This design was run with modified .lib files in place of the original ASAP7 PDK's. Gate delays, capacitances and power were changed (see the excerpt below), so these are not the results of the original ASAP7. The PDK's .lef, .gds and wire RC files are unchanged.

## src/rtl/inv_seq_pkg.sv

```systemverilog
// Shared definitions for the inverter pattern sequencer.
//   - default sizing constants for the sequencer and its pattern memory
//   - sequencer state encoding
//   - pattern entry layout {level, hold}: level sits above the hold count
// No ports; imported by inv_pat_mem and inv_pattern_sequencer.
package inv_seq_pkg;

    localparam int DEF_DEPTH  = 8;
    localparam int DEF_HOLD_W = 8;
    localparam int DEF_CNT_W  = 8;

    // One pattern entry: level to drive, then how many cycles to hold it.
    localparam int ENTRY_W = 1 + DEF_HOLD_W;

    typedef struct packed {
        logic                  level;
        logic [DEF_HOLD_W-1:0] hold;
    } entry_t;

    typedef enum logic [1:0] {
        ST_IDLE,
        ST_LOAD,
        ST_HOLD,
        ST_DONE
    } state_t;

endpackage

```

## src/rtl/inv_pat_mem.sv

```systemverilog
// Pattern memory for the inverter sequencer: DEPTH entries of W bits.
// Synchronous write, combinational read, contents are not reset.
// Ports:
//   clk    in   rising-edge clock
//   we     in   write enable
//   waddr  in   write index
//   wdata  in   entry to store
//   raddr  in   read index
//   rdata  out  entry at raddr (combinational)
module inv_pat_mem
    import inv_seq_pkg::*;
#(
    parameter int DEPTH = DEF_DEPTH,
    parameter int W     = ENTRY_W
) (
    input  logic                     clk,
    input  logic                     we,
    input  logic [$clog2(DEPTH)-1:0] waddr,
    input  logic [W-1:0]             wdata,
    input  logic [$clog2(DEPTH)-1:0] raddr,
    output logic [W-1:0]             rdata
);

    logic [W-1:0] mem [DEPTH];

    always_ff @(posedge clk) begin
        if (we) begin
            mem[waddr] <= wdata;
        end
    end

    assign rdata = mem[raddr];

endmodule

```

## src/rtl/inv_pattern_sequencer.sv

```systemverilog
// Clocked test-pattern driver and checker for the CMOS inverter cell.
// Plays a programmed list of {level, hold} entries onto the inverter input,
// samples the inverter output in the last cycle of each hold and counts
// mismatches against ~level, remembering the first failing entry.
// Ports:
//   clk, rst          rising-edge clock, synchronous active-high reset
//   cfg_we/addr       write one pattern entry (ignored while busy)
//   cfg_level/hold    entry contents; a hold of 0 behaves as 1
//   cfg_len           entries to play, sampled on start, clamped to DEPTH
//   start             run request, only accepted in IDLE
//   drive_a           inverter input
//   sense_out         inverter output
//   busy              high from LOAD through the last HOLD
//   done              one-cycle pulse at the end of a run
//   err_count         saturating mismatch count for this run
//   err_flag          at least one mismatch this run
//   first_err_idx     index of the first mismatching entry
module inv_pattern_sequencer
    import inv_seq_pkg::*;
#(
    parameter int DEPTH  = DEF_DEPTH,
    parameter int HOLD_W = DEF_HOLD_W,
    parameter int CNT_W  = DEF_CNT_W
) (
    input  logic                     clk,
    input  logic                     rst,
    input  logic                     cfg_we,
    input  logic [$clog2(DEPTH)-1:0] cfg_addr,
    input  logic                     cfg_level,
    input  logic [HOLD_W-1:0]        cfg_hold,
    input  logic [$clog2(DEPTH):0]   cfg_len,
    input  logic                     start,
    output logic                     drive_a,
    input  logic                     sense_out,
    output logic                     busy,
    output logic                     done,
    output logic [CNT_W-1:0]         err_count,
    output logic                     err_flag,
    output logic [$clog2(DEPTH)-1:0] first_err_idx
);

    localparam int AW = $clog2(DEPTH);
    localparam int LW = AW + 1;
    localparam int EW = 1 + HOLD_W;

    state_t            state;
    state_t            state_next;
    logic [LW-1:0]     len;
    logic [AW-1:0]     idx;
    logic [HOLD_W-1:0] hold_cnt;

    logic [EW-1:0]     rd_entry;
    logic              rd_level;
    logic [HOLD_W-1:0] rd_hold;
    logic [LW-1:0]     len_clamped;
    logic              start_run;
    logic              sample;
    logic              last_entry;
    logic              mismatch;

    // Writes land in IDLE and DONE; the entry written in the same cycle as
    // an accepted start is already visible when LOAD reads it.
    inv_pat_mem #(
        .DEPTH (DEPTH),
        .W     (EW)
    ) u_mem (
        .clk   (clk),
        .we    (cfg_we && !busy),
        .waddr (cfg_addr),
        .wdata ({cfg_level, cfg_hold}),
        .raddr (idx),
        .rdata (rd_entry)
    );

    assign rd_level    = rd_entry[HOLD_W];
    assign rd_hold     = rd_entry[HOLD_W-1:0];
    assign len_clamped = (cfg_len > LW'(DEPTH)) ? LW'(DEPTH) : cfg_len;
    assign start_run   = (state == ST_IDLE) && start && (cfg_len != '0);
    // The last hold cycle of an entry is where the inverter output is judged.
    assign sample      = (state == ST_HOLD) && (hold_cnt == HOLD_W'(1));
    assign last_entry  = ({1'b0, idx} == (len - LW'(1)));
    assign mismatch    = (sense_out != ~drive_a);

    always_ff @(posedge clk) begin
        if (rst) begin
            state <= ST_IDLE;
        end else begin
            state <= state_next;
        end
    end

    // A zero-length start skips straight to DONE so the requester still
    // sees its completion pulse.
    always_comb begin
        state_next = state;
        busy       = 1'b0;
        done       = 1'b0;
        case (state)
            ST_IDLE: begin
                if (start) begin
                    state_next = (cfg_len != '0) ? ST_LOAD : ST_DONE;
                end
            end
            ST_LOAD: begin
                busy       = 1'b1;
                state_next = ST_HOLD;
            end
            ST_HOLD: begin
                busy = 1'b1;
                if (sample) begin
                    state_next = last_entry ? ST_DONE : ST_LOAD;
                end
            end
            ST_DONE: begin
                done       = 1'b1;
                state_next = ST_IDLE;
            end
            default: begin
                state_next = ST_IDLE;
            end
        endcase
    end

    // Datapath: run setup, per-entry drive/hold load, and the error record.
    // Error outputs survive DONE and IDLE until the next accepted start.
    always_ff @(posedge clk) begin
        if (rst) begin
            len           <= '0;
            idx           <= '0;
            hold_cnt      <= '0;
            drive_a       <= 1'b0;
            err_count     <= '0;
            err_flag      <= 1'b0;
            first_err_idx <= '0;
        end else begin
            case (state)
                ST_IDLE: begin
                    if (start_run) begin
                        len           <= len_clamped;
                        idx           <= '0;
                        err_count     <= '0;
                        err_flag      <= 1'b0;
                        first_err_idx <= '0;
                    end
                end
                ST_LOAD: begin
                    drive_a  <= rd_level;
                    hold_cnt <= (rd_hold == '0) ? HOLD_W'(1) : rd_hold;
                end
                ST_HOLD: begin
                    hold_cnt <= hold_cnt - HOLD_W'(1);
                    if (sample) begin
                        if (mismatch) begin
                            if (err_count != '1) begin
                                err_count <= err_count + CNT_W'(1);
                            end
                            if (!err_flag) begin
                                err_flag      <= 1'b1;
                                first_err_idx <= idx;
                            end
                        end
                        if (!last_entry) begin
                            idx <= idx + AW'(1);
                        end
                    end
                end
                default: begin
                end
            endcase
        end
    end

endmodule

```

## config.mk

```make
export PLATFORM = asap7
export DESIGN_NAME = inv_pattern_sequencer
export DESIGN_NICKNAME = d
export VERILOG_FILES = /design/src/rtl/inv_seq_pkg.sv /design/src/rtl/inv_pat_mem.sv /design/src/rtl/inv_pattern_sequencer.sv
export SDC_FILE = /design/constraint.sdc
export NUM_CORES = 1
export LEC_CHECK = 0
export BUFFER_PORTS_ARGS = -buffer_cell BUFx3_ASAP7_75t_R
export CAP_MARGIN = 20
export CORE_UTILIZATION = 60
export CORNER = TC
export CTS_CLUSTER_SIZE = 25
export DETAILED_ROUTE_END_ITERATION = 8
export PLACE_DENSITY = 0.92
export SYNTH_ARGS = -nofsm -noshare
export SYNTH_HDL_FRONTEND = slang
export SYNTH_SLANG_ARGS = --single-unit
export TC_NLDM_LIB_FILES = /design/modified/asap7sc7p5t_AO_RVT_TT_nldm_211120.lib /design/modified/asap7sc7p5t_INVBUF_RVT_TT_nldm_220122.lib /design/modified/asap7sc7p5t_OA_RVT_TT_nldm_211120.lib /design/modified/asap7sc7p5t_SIMPLE_RVT_TT_nldm_211120.lib /design/modified/asap7sc7p5t_SEQ_RVT_TT_nldm_220123.lib
export TNS_END_PERCENT = 30
```

## constraint.sdc

```tcl
# times in ps, capacitances in fF
create_clock -name clk -period 621 [get_ports clk]
set_clock_uncertainty 20 [all_clocks]
set_input_delay 31.05 -clock clk [delete_from_list [all_inputs] [get_ports clk]]
set_output_delay 31.05 -clock clk [all_outputs]
set_load 5 [all_outputs]
```

## asap7_excerpts/config.mk

```make
# Some lines of asap7/config.mk
# A value set with ?= is a default, which the design's own settings replace.
export DONT_USE_CELLS          = *x1p*_ASAP7* *xp*_ASAP7*
export DONT_USE_CELLS          += SDF* ICG*
export IO_PLACER_H             ?= M4
export IO_PLACER_V             ?= M5
export MIN_ROUTING_LAYER       ?= M2
export MIN_CLK_ROUTING_LAYER   ?= M4
export MAX_ROUTING_LAYER       ?= M7
```

## asap7_excerpts/tech.lef

```lef
# Some lines of asap7/lef/asap7_tech_1x_201209.lef
LAYER M2
  TYPE ROUTING ;
  DIRECTION HORIZONTAL ;
  WIDTH 0.018 ;
  PITCH 0.045 0.036 ;
END M2
LAYER M3
  TYPE ROUTING ;
  DIRECTION VERTICAL ;
  PITCH 0.036 ;
  WIDTH 0.018 ;
END M3
LAYER M4
  TYPE ROUTING ;
  DIRECTION HORIZONTAL ;
  PITCH 0.048 ;
  WIDTH 0.024 ;
END M4
LAYER M5
  TYPE ROUTING ;
  DIRECTION VERTICAL ;
  PITCH 0.048 ;
  WIDTH 0.024 ;
END M5
LAYER M6
  TYPE ROUTING ;
  DIRECTION HORIZONTAL ;
  PITCH 0.064 ;
  WIDTH 0.032 ;
END M6
LAYER M7
  TYPE ROUTING ;
  DIRECTION VERTICAL ;
  PITCH 0.064 ;
  WIDTH 0.032 ;
  TYPE ROUTING ;
  DIRECTION VERTICAL ;
END M7
# Some lines of asap7/lef/asap7sc7p5t_28_R_1x_220121a.lef
SITE asap7sc7p5t
  CLASS CORE ;
  SIZE 0.054 BY 0.270 ;
END asap7sc7p5t
```

## asap7_excerpts/setRC.tcl

```tcl
# Some lines of asap7/setRC.tcl
# kohm/um and fF/um, for estimates until the routed wires are extracted.
set_layer_rc -layer M2 -resistance 4.62311E-02 -capacitance 1.84542E-01
set_layer_rc -layer M3 -resistance 3.63251E-02 -capacitance 1.53955E-01
set_layer_rc -layer M4 -resistance 2.03083E-02 -capacitance 1.89434E-01
set_layer_rc -layer M5 -resistance 1.93005E-02 -capacitance 1.71593E-01
set_layer_rc -layer M6 -resistance 1.18619E-02 -capacitance 1.76146E-01
set_layer_rc -layer M7 -resistance 1.25311E-02 -capacitance 1.47030E-01
set_wire_rc -signal -resistance 3.23151E-02 -capacitance 1.73323E-01
set_wire_rc -clock -resistance 5.13971E-02 -capacitance 1.44549E-01
```

## asap7_excerpts/modified/cells.lib

```liberty
/* Modified .lib (not the original ASAP7 values) */
/* Excerpt of the modified library that the flow read. It holds, for a selection of cell families,
   the type with the most instances after synthesis of the first run. Some cells of the worst setup
   path after layout of the first run are included. Some of that path's arcs have their delay table,
   with only the index points near the path's slews and loads. Where several tables fit an arc's
   edges, the slowest sets its delay; tables that set no delay on this path are left out. Further
   tables are examples, with their first few index points only. Units and nominal conditions, the
   same in each file, are given once. Everything else is left out. */
/* /design/modified/asap7sc7p5t_AO_RVT_TT_nldm_211120.lib (modified) */
library (asap7sc7p5t_AO_RVT_TT_nldm_211120) {
  delay_model : table_lookup;
  capacitive_load_unit (1,ff);
  leakage_power_unit : "1pW";
  time_unit : "1ps";
  voltage_unit : "1V";
  nom_voltage : 0.7;
  lu_table_template (delay_template_7x7_x1) {
    variable_1 : input_net_transition;
    variable_2 : total_output_net_capacitance;
  }
  cell (AO21x1_ASAP7_75t_R) {
    area : 0.08748;
    leakage_power () {
      value : 89.7864;
    }
    pin (Y) {
      direction : output;
      function : "(A1 * A2) + (B)";
      max_capacitance : 46.08;
      timing () {
        related_pin : "A1";
        timing_sense : positive_unate;
        timing_type : combinational;
        cell_rise (delay_template_7x7_x1) {
          index_1 ("5, 10, 20");
          index_2 ("0.72, 1.44");
          values ( \
            "14.1359, 16.9105", \
            "15.0752, 17.8484", \
            "16.8006, 19.5767" \
          );
        }
      }
    }
    pin (A1) {
      direction : input;
      capacitance : 0.834037;
      rise_capacitance : 0.834037;
      fall_capacitance : 0.821219;
    }
    pin (A2) {
      direction : input;
      capacitance : 0.85503;
      rise_capacitance : 0.85503;
      fall_capacitance : 0.854415;
    }
    pin (B) {
      direction : input;
      capacitance : 0.856106;
      rise_capacitance : 0.846765;
      fall_capacitance : 0.856106;
    }
  }
}
/* /design/modified/asap7sc7p5t_INVBUF_RVT_TT_nldm_220122.lib (modified) */
library (asap7sc7p5t_INVBUF_RVT_TT_nldm_211120) {
  lu_table_template (delay_template_7x7_x1) {
    variable_1 : input_net_transition;
    variable_2 : total_output_net_capacitance;
  }
  cell (BUFx2_ASAP7_75t_R) {
    area : 0.0729;
    leakage_power () {
      value : 114.598;
    }
    pin (Y) {
      direction : output;
      function : "A";
      max_capacitance : 92.16;
      timing () {
        related_pin : "A";
        timing_sense : positive_unate;
        timing_type : combinational;
        cell_rise (delay_template_7x7_x1) {
          index_1 ("5, 10");
          index_2 ("1.44, 2.88, 5.76");
          values ( \
            "12.8543, 15.371, 19.9061", \
            "14.2036, 16.6675, 21.2857" \
          );
        }
      }
    }
    pin (A) {
      direction : input;
      capacitance : 0.731962;
      rise_capacitance : 0.731962;
      fall_capacitance : 0.731895;
    }
  }
  cell (INVx1_ASAP7_75t_R) {
    area : 0.04374;
    leakage_power () {
      value : 63.4369;
    }
    pin (Y) {
      direction : output;
      function : "!A";
      max_capacitance : 46.08;
    }
    pin (A) {
      direction : input;
      capacitance : 0.799707;
      rise_capacitance : 0.799707;
      fall_capacitance : 0.799345;
    }
  }
  cell (INVx3_ASAP7_75t_R) {
    area : 0.0729;
    pin (Y) {
      direction : output;
      function : "!A";
      max_capacitance : 92.16;
      timing () {
        related_pin : "A";
        timing_sense : negative_unate;
        timing_type : combinational;
        cell_fall (delay_template_7x7_x1) {
          index_1 ("80, 160, 320");
          index_2 ("1.44, 2.88, 5.76");
          values ( \
            "8.58727, 11.6661, 16.3058", \
            "11.0125, 15.206, 21.614", \
            "13.6856, 19.4107, 28.2497" \
          );
        }
      }
    }
    pin (A) {
      direction : input;
      capacitance : 2.27925;
      rise_capacitance : 2.2778;
      fall_capacitance : 2.27925;
    }
  }
}
/* /design/modified/asap7sc7p5t_OA_RVT_TT_nldm_211120.lib (modified) */
library (asap7sc7p5t_OA_RVT_TT_nldm_211120) {
  lu_table_template (delay_template_7x7_x1) {
    variable_1 : input_net_transition;
    variable_2 : total_output_net_capacitance;
  }
  power_lut_template (power_template_7x7_x1) {
    variable_1 : input_transition_time;
    variable_2 : total_output_net_capacitance;
  }
  cell (OA21x2_ASAP7_75t_R) {
    area : 0.10206;
    leakage_power () {
      value : 119.141;
    }
    pin (Y) {
      direction : output;
      function : "(A1 * B) + (A2 * B)";
      max_capacitance : 92.16;
      timing () {
        related_pin : "B";
        timing_sense : positive_unate;
        timing_type : combinational;
        when : "(A1 * !A2)";
        cell_rise (delay_template_7x7_x1) {
          index_1 ("20, 40, 80");
          index_2 ("1.44, 2.88");
          values ( \
            "14.3825, 16.4744", \
            "16.6983, 18.8156", \
            "20.1738, 22.3488" \
          );
        }
      }
      internal_power () {
        related_pin : "B";
        when : "(!A1 * A2)";
        rise_power (power_template_7x7_x1) {
          index_1 ("5, 10");
          index_2 ("1.44, 2.88");
          values ( \
            "0.209391, 0.21951", \
            "0.204927, 0.214741" \
          );
        }
      }
    }
    pin (A1) {
      direction : input;
      capacitance : 0.63234;
      rise_capacitance : 0.623745;
      fall_capacitance : 0.63234;
    }
    pin (A2) {
      direction : input;
      capacitance : 0.666776;
      rise_capacitance : 0.665673;
      fall_capacitance : 0.666776;
    }
    pin (B) {
      direction : input;
      capacitance : 0.652826;
      rise_capacitance : 0.652826;
      fall_capacitance : 0.644227;
    }
  }
}
/* /design/modified/asap7sc7p5t_SIMPLE_RVT_TT_nldm_211120.lib (modified) */
library (asap7sc7p5t_SIMPLE_RVT_TT_nldm_211120) {
  lu_table_template (delay_template_7x7_x1) {
    variable_1 : input_net_transition;
    variable_2 : total_output_net_capacitance;
  }
  power_lut_template (power_template_7x7_x1) {
    variable_1 : input_transition_time;
    variable_2 : total_output_net_capacitance;
  }
  cell (AND2x2_ASAP7_75t_R) {
    area : 0.08748;
    pin (Y) {
      direction : output;
      function : "(A * B)";
      max_capacitance : 92.16;
      timing () {
        related_pin : "B";
        timing_sense : positive_unate;
        timing_type : combinational;
        cell_fall (delay_template_7x7_x1) {
          index_1 ("10, 20, 40, 80");
          index_2 ("2.88, 5.76");
          values ( \
            "18.3333, 22.4105", \
            "21.1472, 25.2356", \
            "26.2041, 30.2799", \
            "33.3713, 37.6823" \
          );
        }
      }
    }
    pin (A) {
      direction : input;
      capacitance : 0.502659;
      rise_capacitance : 0.502659;
      fall_capacitance : 0.488907;
    }
    pin (B) {
      direction : input;
      capacitance : 0.547375;
      rise_capacitance : 0.547066;
      fall_capacitance : 0.547375;
    }
  }
  cell (AND3x1_ASAP7_75t_R) {
    area : 0.08748;
    leakage_power () {
      value : 117.889;
    }
    pin (Y) {
      direction : output;
      function : "(A * B * C)";
      max_capacitance : 46.08;
    }
    pin (A) {
      direction : input;
      capacitance : 0.613345;
      rise_capacitance : 0.612666;
      fall_capacitance : 0.613345;
    }
    pin (B) {
      direction : input;
      capacitance : 0.575136;
      rise_capacitance : 0.575136;
      fall_capacitance : 0.562745;
    }
    pin (C) {
      direction : input;
      capacitance : 0.574382;
      rise_capacitance : 0.574382;
      fall_capacitance : 0.560848;
    }
  }
  cell (NAND2x1_ASAP7_75t_R) {
    area : 0.08748;
    leakage_power () {
      value : 105.833;
    }
    pin (Y) {
      direction : output;
      function : "(!A) + (!B)";
      max_capacitance : 46.08;
      timing () {
        related_pin : "B";
        timing_sense : negative_unate;
        timing_type : combinational;
        cell_rise (delay_template_7x7_x1) {
          index_1 ("160, 320");
          index_2 ("0.72, 1.44, 2.88");
          values ( \
            "26.127, 32.9873, 43.6975", \
            "37.0668, 45.9957, 60.8593" \
          );
        }
      }
      internal_power () {
        related_pin : "B";
        rise_power (power_template_7x7_x1) {
          index_1 ("5, 10");
          index_2 ("0.72, 1.44");
          values ( \
            "0.265636, 0.276203", \
            "0.255186, 0.263465" \
          );
        }
      }
    }
    pin (A) {
      direction : input;
      capacitance : 1.46547;
      rise_capacitance : 1.46547;
      fall_capacitance : 1.41188;
    }
    pin (B) {
      direction : input;
      capacitance : 1.46569;
      rise_capacitance : 1.46349;
      fall_capacitance : 1.46569;
    }
  }
  cell (NOR2x1_ASAP7_75t_R) {
    area : 0.08748;
    leakage_power () {
      value : 54.1614;
    }
    pin (Y) {
      direction : output;
      function : "(!A * !B)";
      max_capacitance : 46.08;
      timing () {
        related_pin : "A";
        timing_sense : negative_unate;
        timing_type : combinational;
        cell_rise (delay_template_7x7_x1) {
          index_1 ("5, 10");
          index_2 ("0.72, 1.44, 2.88");
          values ( \
            "6.2674, 8.16202, 11.8945", \
            "7.28277, 9.19235, 12.9442" \
          );
        }
      }
    }
    pin (A) {
      direction : input;
      capacitance : 1.02139;
      rise_capacitance : 0.983018;
      fall_capacitance : 1.02139;
    }
    pin (B) {
      direction : input;
      capacitance : 1.03752;
      rise_capacitance : 1.03752;
      fall_capacitance : 1.035;
    }
  }
  cell (OR3x1_ASAP7_75t_R) {
    area : 0.08748;
    leakage_power () {
      value : 60.2598;
    }
    pin (Y) {
      direction : output;
      function : "(A) + (B) + (C)";
      max_capacitance : 46.08;
    }
    pin (A) {
      direction : input;
      capacitance : 0.632915;
      rise_capacitance : 0.632915;
      fall_capacitance : 0.630671;
    }
    pin (B) {
      direction : input;
      capacitance : 0.591776;
      rise_capacitance : 0.579665;
      fall_capacitance : 0.591776;
    }
    pin (C) {
      direction : input;
      capacitance : 0.592082;
      rise_capacitance : 0.578841;
      fall_capacitance : 0.592082;
    }
  }
  cell (OR4x1_ASAP7_75t_R) {
    area : 0.10206;
    pin (Y) {
      direction : output;
      function : "(A) + (B) + (C) + (D)";
      max_capacitance : 46.08;
      timing () {
        related_pin : "D";
        timing_sense : positive_unate;
        timing_type : combinational;
        cell_fall (delay_template_7x7_x1) {
          index_1 ("10, 20, 40");
          index_2 ("2.88, 5.76");
          values ( \
            "47.8573, 58.7991", \
            "49.723, 60.6579", \
            "53.0563, 63.9878" \
          );
        }
      }
    }
    pin (A) {
      direction : input;
      capacitance : 0.637907;
      rise_capacitance : 0.637907;
      fall_capacitance : 0.633973;
    }
    pin (B) {
      direction : input;
      capacitance : 0.590485;
      rise_capacitance : 0.578949;
      fall_capacitance : 0.590485;
    }
    pin (C) {
      direction : input;
      capacitance : 0.586121;
      rise_capacitance : 0.574621;
      fall_capacitance : 0.586121;
    }
    pin (D) {
      direction : input;
      capacitance : 0.606938;
      rise_capacitance : 0.593627;
      fall_capacitance : 0.606938;
    }
  }
  cell (XNOR2x2_ASAP7_75t_R) {
    area : 0.16038;
    leakage_power () {
      value : 253.095;
    }
    pin (Y) {
      direction : output;
      function : "(A * B) + (!A * !B)";
      max_capacitance : 92.16;
      timing () {
        related_pin : "A";
        timing_sense : positive_unate;
        timing_type : combinational;
        when : "B";
        cell_rise (delay_template_7x7_x1) {
          index_1 ("5, 10");
          index_2 ("1.44, 2.88, 5.76");
          values ( \
            "12.9596, 15.1467, 18.9027", \
            "13.6429, 15.8297, 19.5864" \
          );
        }
      }
    }
    pin (A) {
      direction : input;
      capacitance : 1.12828;
      rise_capacitance : 1.12334;
      fall_capacitance : 1.12828;
    }
    pin (B) {
      direction : input;
      capacitance : 1.0908;
      rise_capacitance : 1.0908;
      fall_capacitance : 0.969493;
    }
  }
}
/* /design/modified/asap7sc7p5t_SEQ_RVT_TT_nldm_220123.lib (modified) */
library (asap7sc7p5t_SEQ_RVT_TT_nldm_220123) {
  lu_table_template (delay_template_7x7) {
    variable_1 : input_net_transition;
    variable_2 : total_output_net_capacitance;
  }
  power_lut_template (passive_power_template_7x1) {
    variable_1 : input_transition_time;
  }
  cell (DFFHQNx1_ASAP7_75t_R) {
    area : 0.2916;
    leakage_power () {
      value : 206.763;
    }
    pin (QN) {
      direction : output;
      function : "IQN";
      max_capacitance : 46.08;
      timing () {
        related_pin : "CLK";
        timing_sense : non_unate;
        timing_type : rising_edge;
        cell_rise (delay_template_7x7) {
          index_1 ("20, 40");
          index_2 ("11.52, 23.04, 46.08");
          values ( \
            "76.221, 110.46, 178.542", \
            "80.2845, 114.511, 182.596" \
          );
        }
      }
    }
    pin (CLK) {
      direction : input;
      capacitance : 0.716851;
      rise_capacitance : 0.716445;
      fall_capacitance : 0.716851;
      internal_power () {
        when : "(!D * !QN)";
        fall_power (passive_power_template_7x1) {
          index_1 ("5, 10");
          values ( \
            "0.786157, 0.781455" \
          );
        }
      }
    }
    pin (D) {
      direction : input;
      capacitance : 0.843821;
      rise_capacitance : 0.843821;
      fall_capacitance : 0.839116;
    }
    ff (IQN,IQNN) {
      clocked_on : "CLK";
      next_state : "!D";
    }
  }
}
```

Results with the modified .lib:
# Word-level counts from Yosys, hierarchy flattened
# Memories as Yosys holds them, arrays and structs flattened. A register that Yosys moved wholly into a read port is not among the register bits.
# Index checks and enable logic that the tools add are counted.
[classes]
add_sub_neg = 4
n_lt_le_gt_ge = 1
n_eq_ne = 14
mux = 31
bitwise_logic = 1
reduce_logical = 17
[op_table]
columns = ["op", "n"]
rows = [
  ["8-bit two-way mux", 5],
  ["8-bit one-hot mux with 2 select lines", 2],
  ["3-bit two-way mux", 8],
  ["2-bit != test (second input constant)", 6],
  ["3-bit one-hot mux with 2 select lines", 2],
  ["5-bit AND reduction", 2],
  ["8-bit by 1-bit adder with 8-bit output (second input constant)", 1],
  ["8-bit by 1-bit == test with 1-bit output (second input constant)", 1],
  ["8-bit logical NOT", 1],
  ["2-bit two-way mux", 4],
  ["8-bit != test (second input constant)", 1],
  ["2-bit one-hot mux with 4 select lines", 1],
  ["4-bit AND reduction", 2],
  ["8-bit by 1-bit subtractor with 8-bit output (second input constant)", 1],
  ["1-bit two-way mux", 7],
  ["2-bit == test (second input constant)", 2],
  ["3-bit by 4-bit == test with 1-bit output", 1],
  ["4-bit greater-than comparator (second input constant)", 1],
  ["1-bit logical AND", 4],
  ["4-bit two-way mux", 1],
  ["2-bit AND reduction", 2],
  ["2-bit nonzero test", 2],
  ["4-bit nonzero test", 1],
  ["4-bit by 1-bit subtractor with 4-bit output (second input constant)", 1],
  ["other kinds (9)", 9],
]
[totals]
reg_bits = 30
ramBits = 72
input_bits = 21
output_inout_bits = 15
elab_cells = 77
mem_count = 1
[mem_list]
columns = ["memory", "words", "word_bits", "read_ports", "rd_ports_with_merged_regs", "wr", "line_no", "rtl"]
rows = [
  ["u_mem.mem", 8, 9, 1, 1, 1, "inv_pat_mem.sv:24", "logic [W-1:0] mem [DEPTH];"],
]

# Longest topological paths before layout
# Gate-level depths: netlist of the first run.
[logic_depth]
ltp_word = 7
mapped_depth = 9
ltp_nobuf = 6

# By module
# A second synthesis of the first run with hierarchy kept.
[unflattened]
cells_unflattened = 593
hier_area_um2 = 74.883
[modules_own_cells]
columns = ["mod", "n_inst", "cells_each", "area_per_inst_um2", "seq_area_each_um2"]
rows = [
  ["inv_pat_mem", 1, 375, 48.449, 20.995],
  ["inv_pattern_sequencer", 1, 218, 26.434, 8.748],
]

# Worst setup path after synthesis of the first run
# Ideal clock, no wire load.
[synth_path]
path_type = "register to register"
from = "register state[1]"
to = "memory u_mem.mem[7][5] (netlist bit)"
setup_time_ps = 9.1
arrival_ps = 235.7
t_required_ps = 591.9
path_slack_ps = 356.1
stages_incl_launch_ff = 9
path_buffers = 2
synth_period_minus_slack_ps = 264.9
cell_sequence = "DFFHQNx1 > INVx2 > AND2x4 > OR4x1 > OR3x1 > BUFx6f > BUFx4f > NAND2x1 > OA21x2"
[synth_via]
elab_chain_cells = 7
elab_cells_between_ends = 8
cone_classes = "2 x eq/ne; 3 x mux; 3 x reduce/logical"
[synth_lines]
columns = ["item", "line_no", "rtl"]
rows = [
  ["start, declared", "inv_pattern_sequencer.sv:46", "state_t state;"],
  ["start signal, assigned", "inv_pattern_sequencer.sv:88", "state <= state_next;"],
  ["2-bit == test or 2-bit by 1-bit == test with 1-bit output (tied branches)", "inv_pattern_sequencer.sv:98", "case (state)"],
  ["2-bit OR reduction (no source line) *", "n/a", ""],
  ["1-bit two-way mux *", "inv_pattern_sequencer.sv:98", ""],
  ["1-bit logical NOT *", "inv_pattern_sequencer.sv:68", ".we (cfg_we && !busy),"],
  ["1-bit logical AND *", "inv_pattern_sequencer.sv:68", ""],
  ["1-bit two-way mux *", "inv_pat_mem.sv:27", "if (we) begin"],
  ["1-bit two-way mux (implied by the code) *", "inv_pat_mem.sv:28", "mem[waddr] <= wdata;"],
  ["end, declared", "inv_pat_mem.sv:24", ""],
]
# Mark *: on every way between the ends. The rest lies on a longest branch, timed or not.

# Final worst setup path of the first run
[layout_path]
from = "register state[0]"
to = "memory u_mem.mem[3][2] (netlist bit)"
# Same word-level chain as after synthesis.

# Use of the excerpt's cells after synthesis of the first run
[synth_cell_usage]
columns = ["cell_type", "n", "area_um2"]
rows = [
  ["NAND2x1", 122, 10.673],
  ["DFFHQNx1", 105, 30.618],
  ["OA21x2", 87, 8.879],
  ["INVx1", 47, 2.056],
  ["OR3x1", 21, 1.837],
  ["AND3x1", 17, 1.487],
  ["AND2x2", 15, 1.312],
  ["AO21x1", 13, 1.137],
  ["BUFx2", 13, 0.948],
  ["NOR2x1", 11, 0.962],
  ["OR4x1", 4, 0.408],
  ["XNOR2x2", 3, 0.481],
  ["INVx3", 1, 0.073],
  ["types not in the excerpt (22)", 116, 14.507],
  ["total", 575, 75.379],
]

# Worst setup path after layout of the first run, arc by arc
# Extracted parasitics: loads include the wires, and delays are computed at the effective capacitance, not at the whole load.
[layout_path_start]
path_type = "register to register"
launch_clk_at_ps = 55.9
[layout_arcs]
columns = ["cell_type", "arc", "edges", "wire_delay_in_ps", "input_slew_ps", "fanout", "load_fF", "arc_delay_ps"]
rows = [
  ["DFFHQNx1", "CLK->QN", "rise->rise", 0.0, 30.7, 18, 21.16, 105.1],
  ["INVx3", "A->Y", "rise->fall", 4.6, 152.7, 7, 5.69, 20.8],
  ["AND2x2", "B->Y", "fall->fall", 0.2, 26.0, 5, 4.54, 24.8],
  ["OR4x1", "D->Y", "fall->fall", 0.6, 18.0, 4, 3.03, 49.7],
  ["OR3x1", "C->Y", "fall->fall", 0.4, 30.3, 18, 23.23, 106.0],
  ["NAND2x1", "B->Y", "fall->rise", 6.3, 172.9, 1, 0.95, 29.2],
  ["OA21x2", "B->Y", "rise->rise", 0.2, 31.7, 1, 0.82, 14.8],
  ["BUFx2", "A->Y", "rise->rise", 0.1, 8.8, 1, 0.98, 13.1],
]
[layout_capture]
arrival_ps = 431.8
t_required_ps = 648.9
path_slack_ps = 217.1

Results with the modified .lib:
==> results of run 1 <==
## layer usage
metal,GRT usage [%],up-vias
M5,2.554,0
M2,23.56,2896
M3,21.25,329
M1,-,2112
M7,0,-
M6,0,0
M4,2.554,41
## cells in the final DEF, fill, tap and decap left out, drive strengths merged, types with 11 or more instances in the layout
master	count
AND2	16
OA21	87
OAI21	12
NOR2	11
AO21	14
NAND2	123
BUF	101
DFFHQN	105
OR3	21
OA211	23
AND3	17
INV	55
## worst max-delay path, delay by kind of cell (launching register included)
family / cells / cell delay [ps]
buf+inv: 2 / 34
compound gates: 1 / 15
simple gates: 4 / 210
flops: 1 / 105
## worst max path at each step
stage / from / depth (start not counted) / to / slack (ps)
2_1_floorplan: state[1] / 8 / u_mem.mem[7][5] / 356
3_3_place_gp: state[0] / 6 / u_mem.mem[1][1] / 242
3_5_place_dp: state[0] / 6 / u_mem.mem[1][4] / 239
4_1_cts: state[0] / 7 / u_mem.mem[3][2] / 225
5_1_grt: state[0] / 7 / u_mem.mem[7][1] / 210
6_report: state[0] / 7 / u_mem.mem[3][2] / 217
## sequential cells by signal, indices dropped and copies added, names as in the netlist, named ones only
| signal | flops |
|---|---|
| len | 4 |
| state | 2 |
| err_flag | 1 |
| drive_a | 1 |
| idx | 3 |
| u_mem.mem | 72 |
| hold_cnt | 8 |
| first_err_idx | 3 |
| err_count | 8 |
## synthesized netlist by cell type, types with 4 or more instances
library cell	n
NAND2x1	122
BUFx2	13
OR2x2	8
AOI211x1	10
AND4x1	5
INVx1	47
BUFx6f	8
AO21x1	13
AND3x1	17
AND5x1	4
OR4x1	4
AO33x2	7
OA211x2	23
DFFHQNx1	105
AND2x2	15
OA21x2	87
NOR2x1	11
OR3x1	21
AOI21x1	6
OAI21x1	12
AO32x1	8
BUFx5	7
## area by class of cell
class | instances | area [sq um] | area share [%]
Timing Repair Buffer | 92 | 7.334 | 8.795
Clock inverter | 6 | 0.6269 | 0.7519
Sequential cell | 105 | 30.62 | 36.72
Inverter | 49 | 2.187 | 2.623
Tap cell | 82 | 2.391 | 2.868
Clock buffer | 9 | 0.9185 | 1.102
Multi-Input combinational cell | 390 | 39.31 | 47.14
## kinds of logic after synthesis
kind of cell | count (synthesis)
buffers and inverters | 80
AO/OA/AOI/OAI | 169
XOR/XNOR | 6
flip-flops | 105
AND/OR/NAND/NOR | 215
## power by group through the flow
stage	sequential (mW)	combinational, mW	clock, mW
6_report	0.414	0.199	0.139
5_1_grt	0.416	0.206	0.144
4_1_cts	0.413	0.198	0.139
3_5_place_dp	0.425	0.185	0
3_3_place_gp	0.425	0.182	0
2_1_floorplan	0.419	0.173	0
==> flow_summary.yaml, run 1 <==
yosys:
  syn_area_sq_um: 75.38
  yosysTopAreaCell: "DFFHQNx1"
  synth_adder_area_share_pct: 0
  synth_area_leaders: "DFFHQNx1 (41%), NAND2x1 (14%), OA21x2 (12%)"
  synth_simple_gate_area_share_pct: 25.84
  synth_comb_area_leader: "simple AND/OR/NAND/NOR gates"
  synth_nets: 596
  synth-xor-area-share_pct: 1.277
  synth_compound_area_share_pct: 25.03
  synthFlopType: "DFFHQNx1"
  seq_area_frac_synth_pct: 40.62
  yosys_warnings: 1
  syn_inst: 575
  synth_top_area_share_pct: 40.62
  synth_seq_cells: 105
  avgSynthCellArea_sq_um: 0.1311
  synthDistinctLibCells: 35
  async_flop_share_pct: 0
sta:
  timing.final.ws_setup_ps: 217.1
  slew_headroom_pct: 30.45
  tightest_slew_ps: 222.5
  setup-violations-final: 0
  min_period_over_period_pct: 65.04
  hold_ws_ps: 4.182
  max_freq_mhz: 2476
  maxSlewViolCount: 0
  hold_viol_final: 0
  min_period_ps: 403.9
  grt_setup_unrepaired: "false"
  final.setup.tns_ps: 0
detailed_routing:
  drt-pass1-iter-count: 4
  route.detailed.drc: 0
  vias: 5378
  wl_per_cell_um: 1.952
  wl_m2_um: 529
  routed_wl_mm: 1.431
  m3_length_um: 727
  antenna_left: 0
  dr.first_iter.drc_count: 139
  avgViaCountPerCell: 7.337
  top_layer_used: "M5"
  route.m4.wl_um: 145
cells_and_area:
  syn_to_final_growth_pct: 10.62
  fillerInstances: 573
  finalNonFillerCells: 733
  postLayoutCoreUtil_pct: 67.39
  fin_area_sq_um: 83.38
  n_antenna_cell: 0
  drive_above_1_share_pct: 39.63
  finalNetCount: 668
clock_network:
  clockBufferDepth: 2
  cts-resized-gates: 0
  cts_tree: "done"
  cts_root_buffer: "BUFx4"
  clkTransAtPathRegs_ps: 31
  clock_latency_ps: 59
  clock-sinks: 105
  h-tree-depth: 3
  cts_made_buffers: 9
  postCtsHoldBufs: 55
  cts_setup_buffers: 0
placed_design:
  dpl-instance-area_sq_um: 77.83
  place.gp.congestion: 0.5606
  dp_slack_ps: 238.9
  port_buffers: 35
  place_inst: 663
  dp_hpwl_um: 956.5
critical_path:
  crit_path_top_delay_cell: "OR3x1"
  crit_chain: "INVx3 > AND2x2 > OR4x1 > OR3x1 > NAND2x1 > OA21x2 > BUFx2"
  critPathLaunchType: "register"
  critPathMaxFanout: 18
  end_kind: "register"
  slowest_delay_ps: 106
  rr_worst_depth: 7
  reg2reg_to: "u_mem.mem[3][2]"
  rrSetupSlack_ps: 217
  crit_type: "reg2reg"
  timing.rr.start: "state[0]"
  cp.required_ps: 649
  arrival_ps: 432
floorplanning:
  die_h_um: 13.21
  die_area_sq_um: 174.5
  rows: 41
  start_util_pct: 60.92
  io_pins: 36
  core_area_sq_um: 123.7
  fp.dieW_um: 13.21
worst_hold_path:
  hp-class: "in2reg"
  hold_depth: 5
  holdPathEnd: "len[2]"
  holdCritStartpoint: "cfg_len[3]"
grt:
  grt_max_degree: 41
  track_usage_pct: 10.26
  grt_pass1_vias: 4986
  overflow: 0
  grt_pass1_wl_mm: 2.349
job:
  maxCapViolCount: 0
power_and_ir_drop:
  internal-power_mw: 0.5270
  leakage_nw: 62.54
  power_density_nw_per_um2: 9015
  p_seq_share_pct: 55.0
  p_clk_share_pct: 18.5
  totalPowerFinal_mw: 0.7517
  p_sw_mw: 0.2247
  peakVddDrop_mv: 4.843
  swShare_pct: 29.89
  p_comb_share_pct: 26.5
outcome:
  status: "finished clean"
(Power assumes the default switching activity.)
==> run 2: changes to the inputs <==
--- a/config.mk
+++ b/config.mk
@@ -7,11 +7,11 @@
 export LEC_CHECK = 0
 export BUFFER_PORTS_ARGS = -buffer_cell BUFx3_ASAP7_75t_R
 export CAP_MARGIN = 20
-export CORE_UTILIZATION = 60
+export CORE_UTILIZATION = 55
 export CORNER = TC
 export CTS_CLUSTER_SIZE = 25
 export DETAILED_ROUTE_END_ITERATION = 8
-export PLACE_DENSITY = 0.92
+export PLACE_DENSITY = 0.89
 export SYNTH_ARGS = -nofsm -noshare
 export SYNTH_HDL_FRONTEND = slang
 export SYNTH_SLANG_ARGS = --single-unit
==> constraint.sdc (replaced) <==
# times in ps, capacitances in fF
create_clock -name clk -period 365 [get_ports clk]
set_clock_uncertainty 20 [all_clocks]
set_input_delay 18.25 -clock clk [delete_from_list [all_inputs] [get_ports clk]]
set_output_delay 18.25 -clock clk [all_outputs]
set_load 5 [all_outputs]
Results with the modified .lib:
==> run 2 against run 1 <==
Against the previous run: fmax is 32% higher; wire length is 2.4% higher; flip-flop and latch count stayed put; first-iteration DRC count is 20% lower; clock power is 84% higher; critical path depth stayed put; worst setup slack worse by 160 ps; sequential power is 69% higher; cell count is 4.6% higher; combinational power is 75% higher; power is 73% higher; die area is 7.7% higher; highest routed layer unchanged.
==> flow_summary.yaml, run 2 (same netlist as run 1, synthesis figures left out) <==
outcome:
  status: "finished clean"
critical_path:
  cp.required_ps: 391
  arrival_ps: 332
  critPathLaunchType: "register"
  rrSetupSlack_ps: 60
  critPathMaxFanout: 12
  end_kind: "register"
  crit_type: "reg2reg"
sta:
  maxSlewViolCount: 0
  max_freq_mhz: 3275
  tightest_slew_ps: 132.3
  final.setup.tns_ps: 0
  slew_headroom_pct: 58.65
  min_period_ps: 305.3
  setup-violations-final: 0
  hold_viol_final: 0
  grt_setup_unrepaired: "false"
  min_period_over_period_pct: 83.65
grt:
  overflow: 0
  grt_max_degree: 40
  grt_pass1_vias: 5199
  track_usage_pct: 9.565
  grt_pass1_wl_mm: 2.374
detailed_routing:
  m3_length_um: 771
  vias: 5564
  routed_wl_mm: 1.465
  route.detailed.drc: 0
  dr.first_iter.drc_count: 111
  wl_m2_um: 527
  avgViaCountPerCell: 7.254
  wl_per_cell_um: 1.910
  top_layer_used: "M5"
  antenna_left: 0
  route.m4.wl_um: 123
  drt-pass1-iter-count: 4
job:
  maxCapViolCount: 0
clock_network:
  h-tree-depth: 3
  clkTransAtPathRegs_ps: 31
  clock_latency_ps: 58
  clock-sinks: 105
  cts_tree: "done"
  cts_made_buffers: 9
  clockBufferDepth: 2
  cts-resized-gates: 0
  cts_root_buffer: "BUFx4"
cells_and_area:
  reg.largest.list: "u_mem.mem (72), err_count (8), hold_cnt (8)"
  largest_reg_flops: 72
  drive_above_1_share_pct: 42.29
  fin_area_sq_um: 86.59
  mostFrequentLayoutCell: "NAND2x1"
  regMostFlops: "u_mem.mem"
  syn_to_final_growth_pct: 14.87
  n_antenna_cell: 0
  postLayoutCoreUtil_pct: 63.94
  final_cell_mix: "NAND2x1 (122), DFFHQNx1 (105), OA21x2 (87)"
  finalNetCount: 697
placed_design:
  port_buffers: 35
  place.gp.congestion: 0.5215
  dpl-instance-area_sq_um: 78.79
  dp_hpwl_um: 946.6
worst_hold_path:
  hp-class: "in2reg"
power_and_ir_drop:
  power_density_nw_per_um2: 15050
  totalPowerFinal_mw: 1.303
  leakage_nw: 65.36
  peakVddDrop_mv: 6.096
floorplanning:
  start_util_pct: 55.66
  die_area_sq_um: 187.9
  rows: 43
  fp.dieW_um: 13.71
  die_h_um: 13.71
  io_pins: 36
  core_area_sq_um: 135.4
run 2: final timing paths:
kind              startpoint  cells past startpoint              end
max                 state[0]                      7  u_mem.mem[4][8]
min              cfg_addr[1]                      5  u_mem.mem[4][6]
max reg2reg         state[0]                      7  u_mem.mem[4][8]
min reg2reg  u_mem.mem[3][7]                      2  u_mem.mem[3][7]
run 2: where the power goes:
part	switching [mW]	total (mW)	internal [mW]
clock network	0.165	0.256	0.0918
logic	0.136	0.349	0.213
registers	0.0787	0.698	0.619
run 2: what timing repair did:
action | in CTS | in global routing
hold buffers | 73 | 1
setup buffers | 0 | 0
endpoints found under the hold margin | 92 | 1
run 2: stage by stage:
step | std cells | hold slack [ps] | setup slack, ps
after global placement | 677 | 19.60 | 75.87
final | 767 | 6.451 | 59.69
after floorplan | 575 | 2.766 | 100.1
after detailed placement | 677 | 19.65 | 71.74
after global routing | 767 | 5.236 | 57.12
after CTS | 766 | 0.1410 | 65.64
run 2: metal layers:
layer  vias up  track usage, %
M7           -               0
M1        2171               -
M3         341           21.11
M4          54           2.373
M2        2998           19.90
M5           0           2.781
M6           0               0
run 2: area by class of cell:
cell class / instances / area [sq um]
Timing Repair Buffer: 121 / 9.564
Sequential cell: 105 / 30.62
Multi-Input combinational cell: 390 / 39.31
Clock buffer: 13 / 1.385
Clock inverter: 3 / 1.021
Fill cell: 634 / 48.83
Inverter: 49 / 2.187
Tap cell: 86 / 2.508
run 2: critical path, cell delays in order (launching register included):
cell and delay (ps):
DFFHQNx1 68, INVx3 15, AND2x2 23, OR4x1 50
OR3x1 62, BUFx6f 29, NAND2x1 11, OA21x2 13
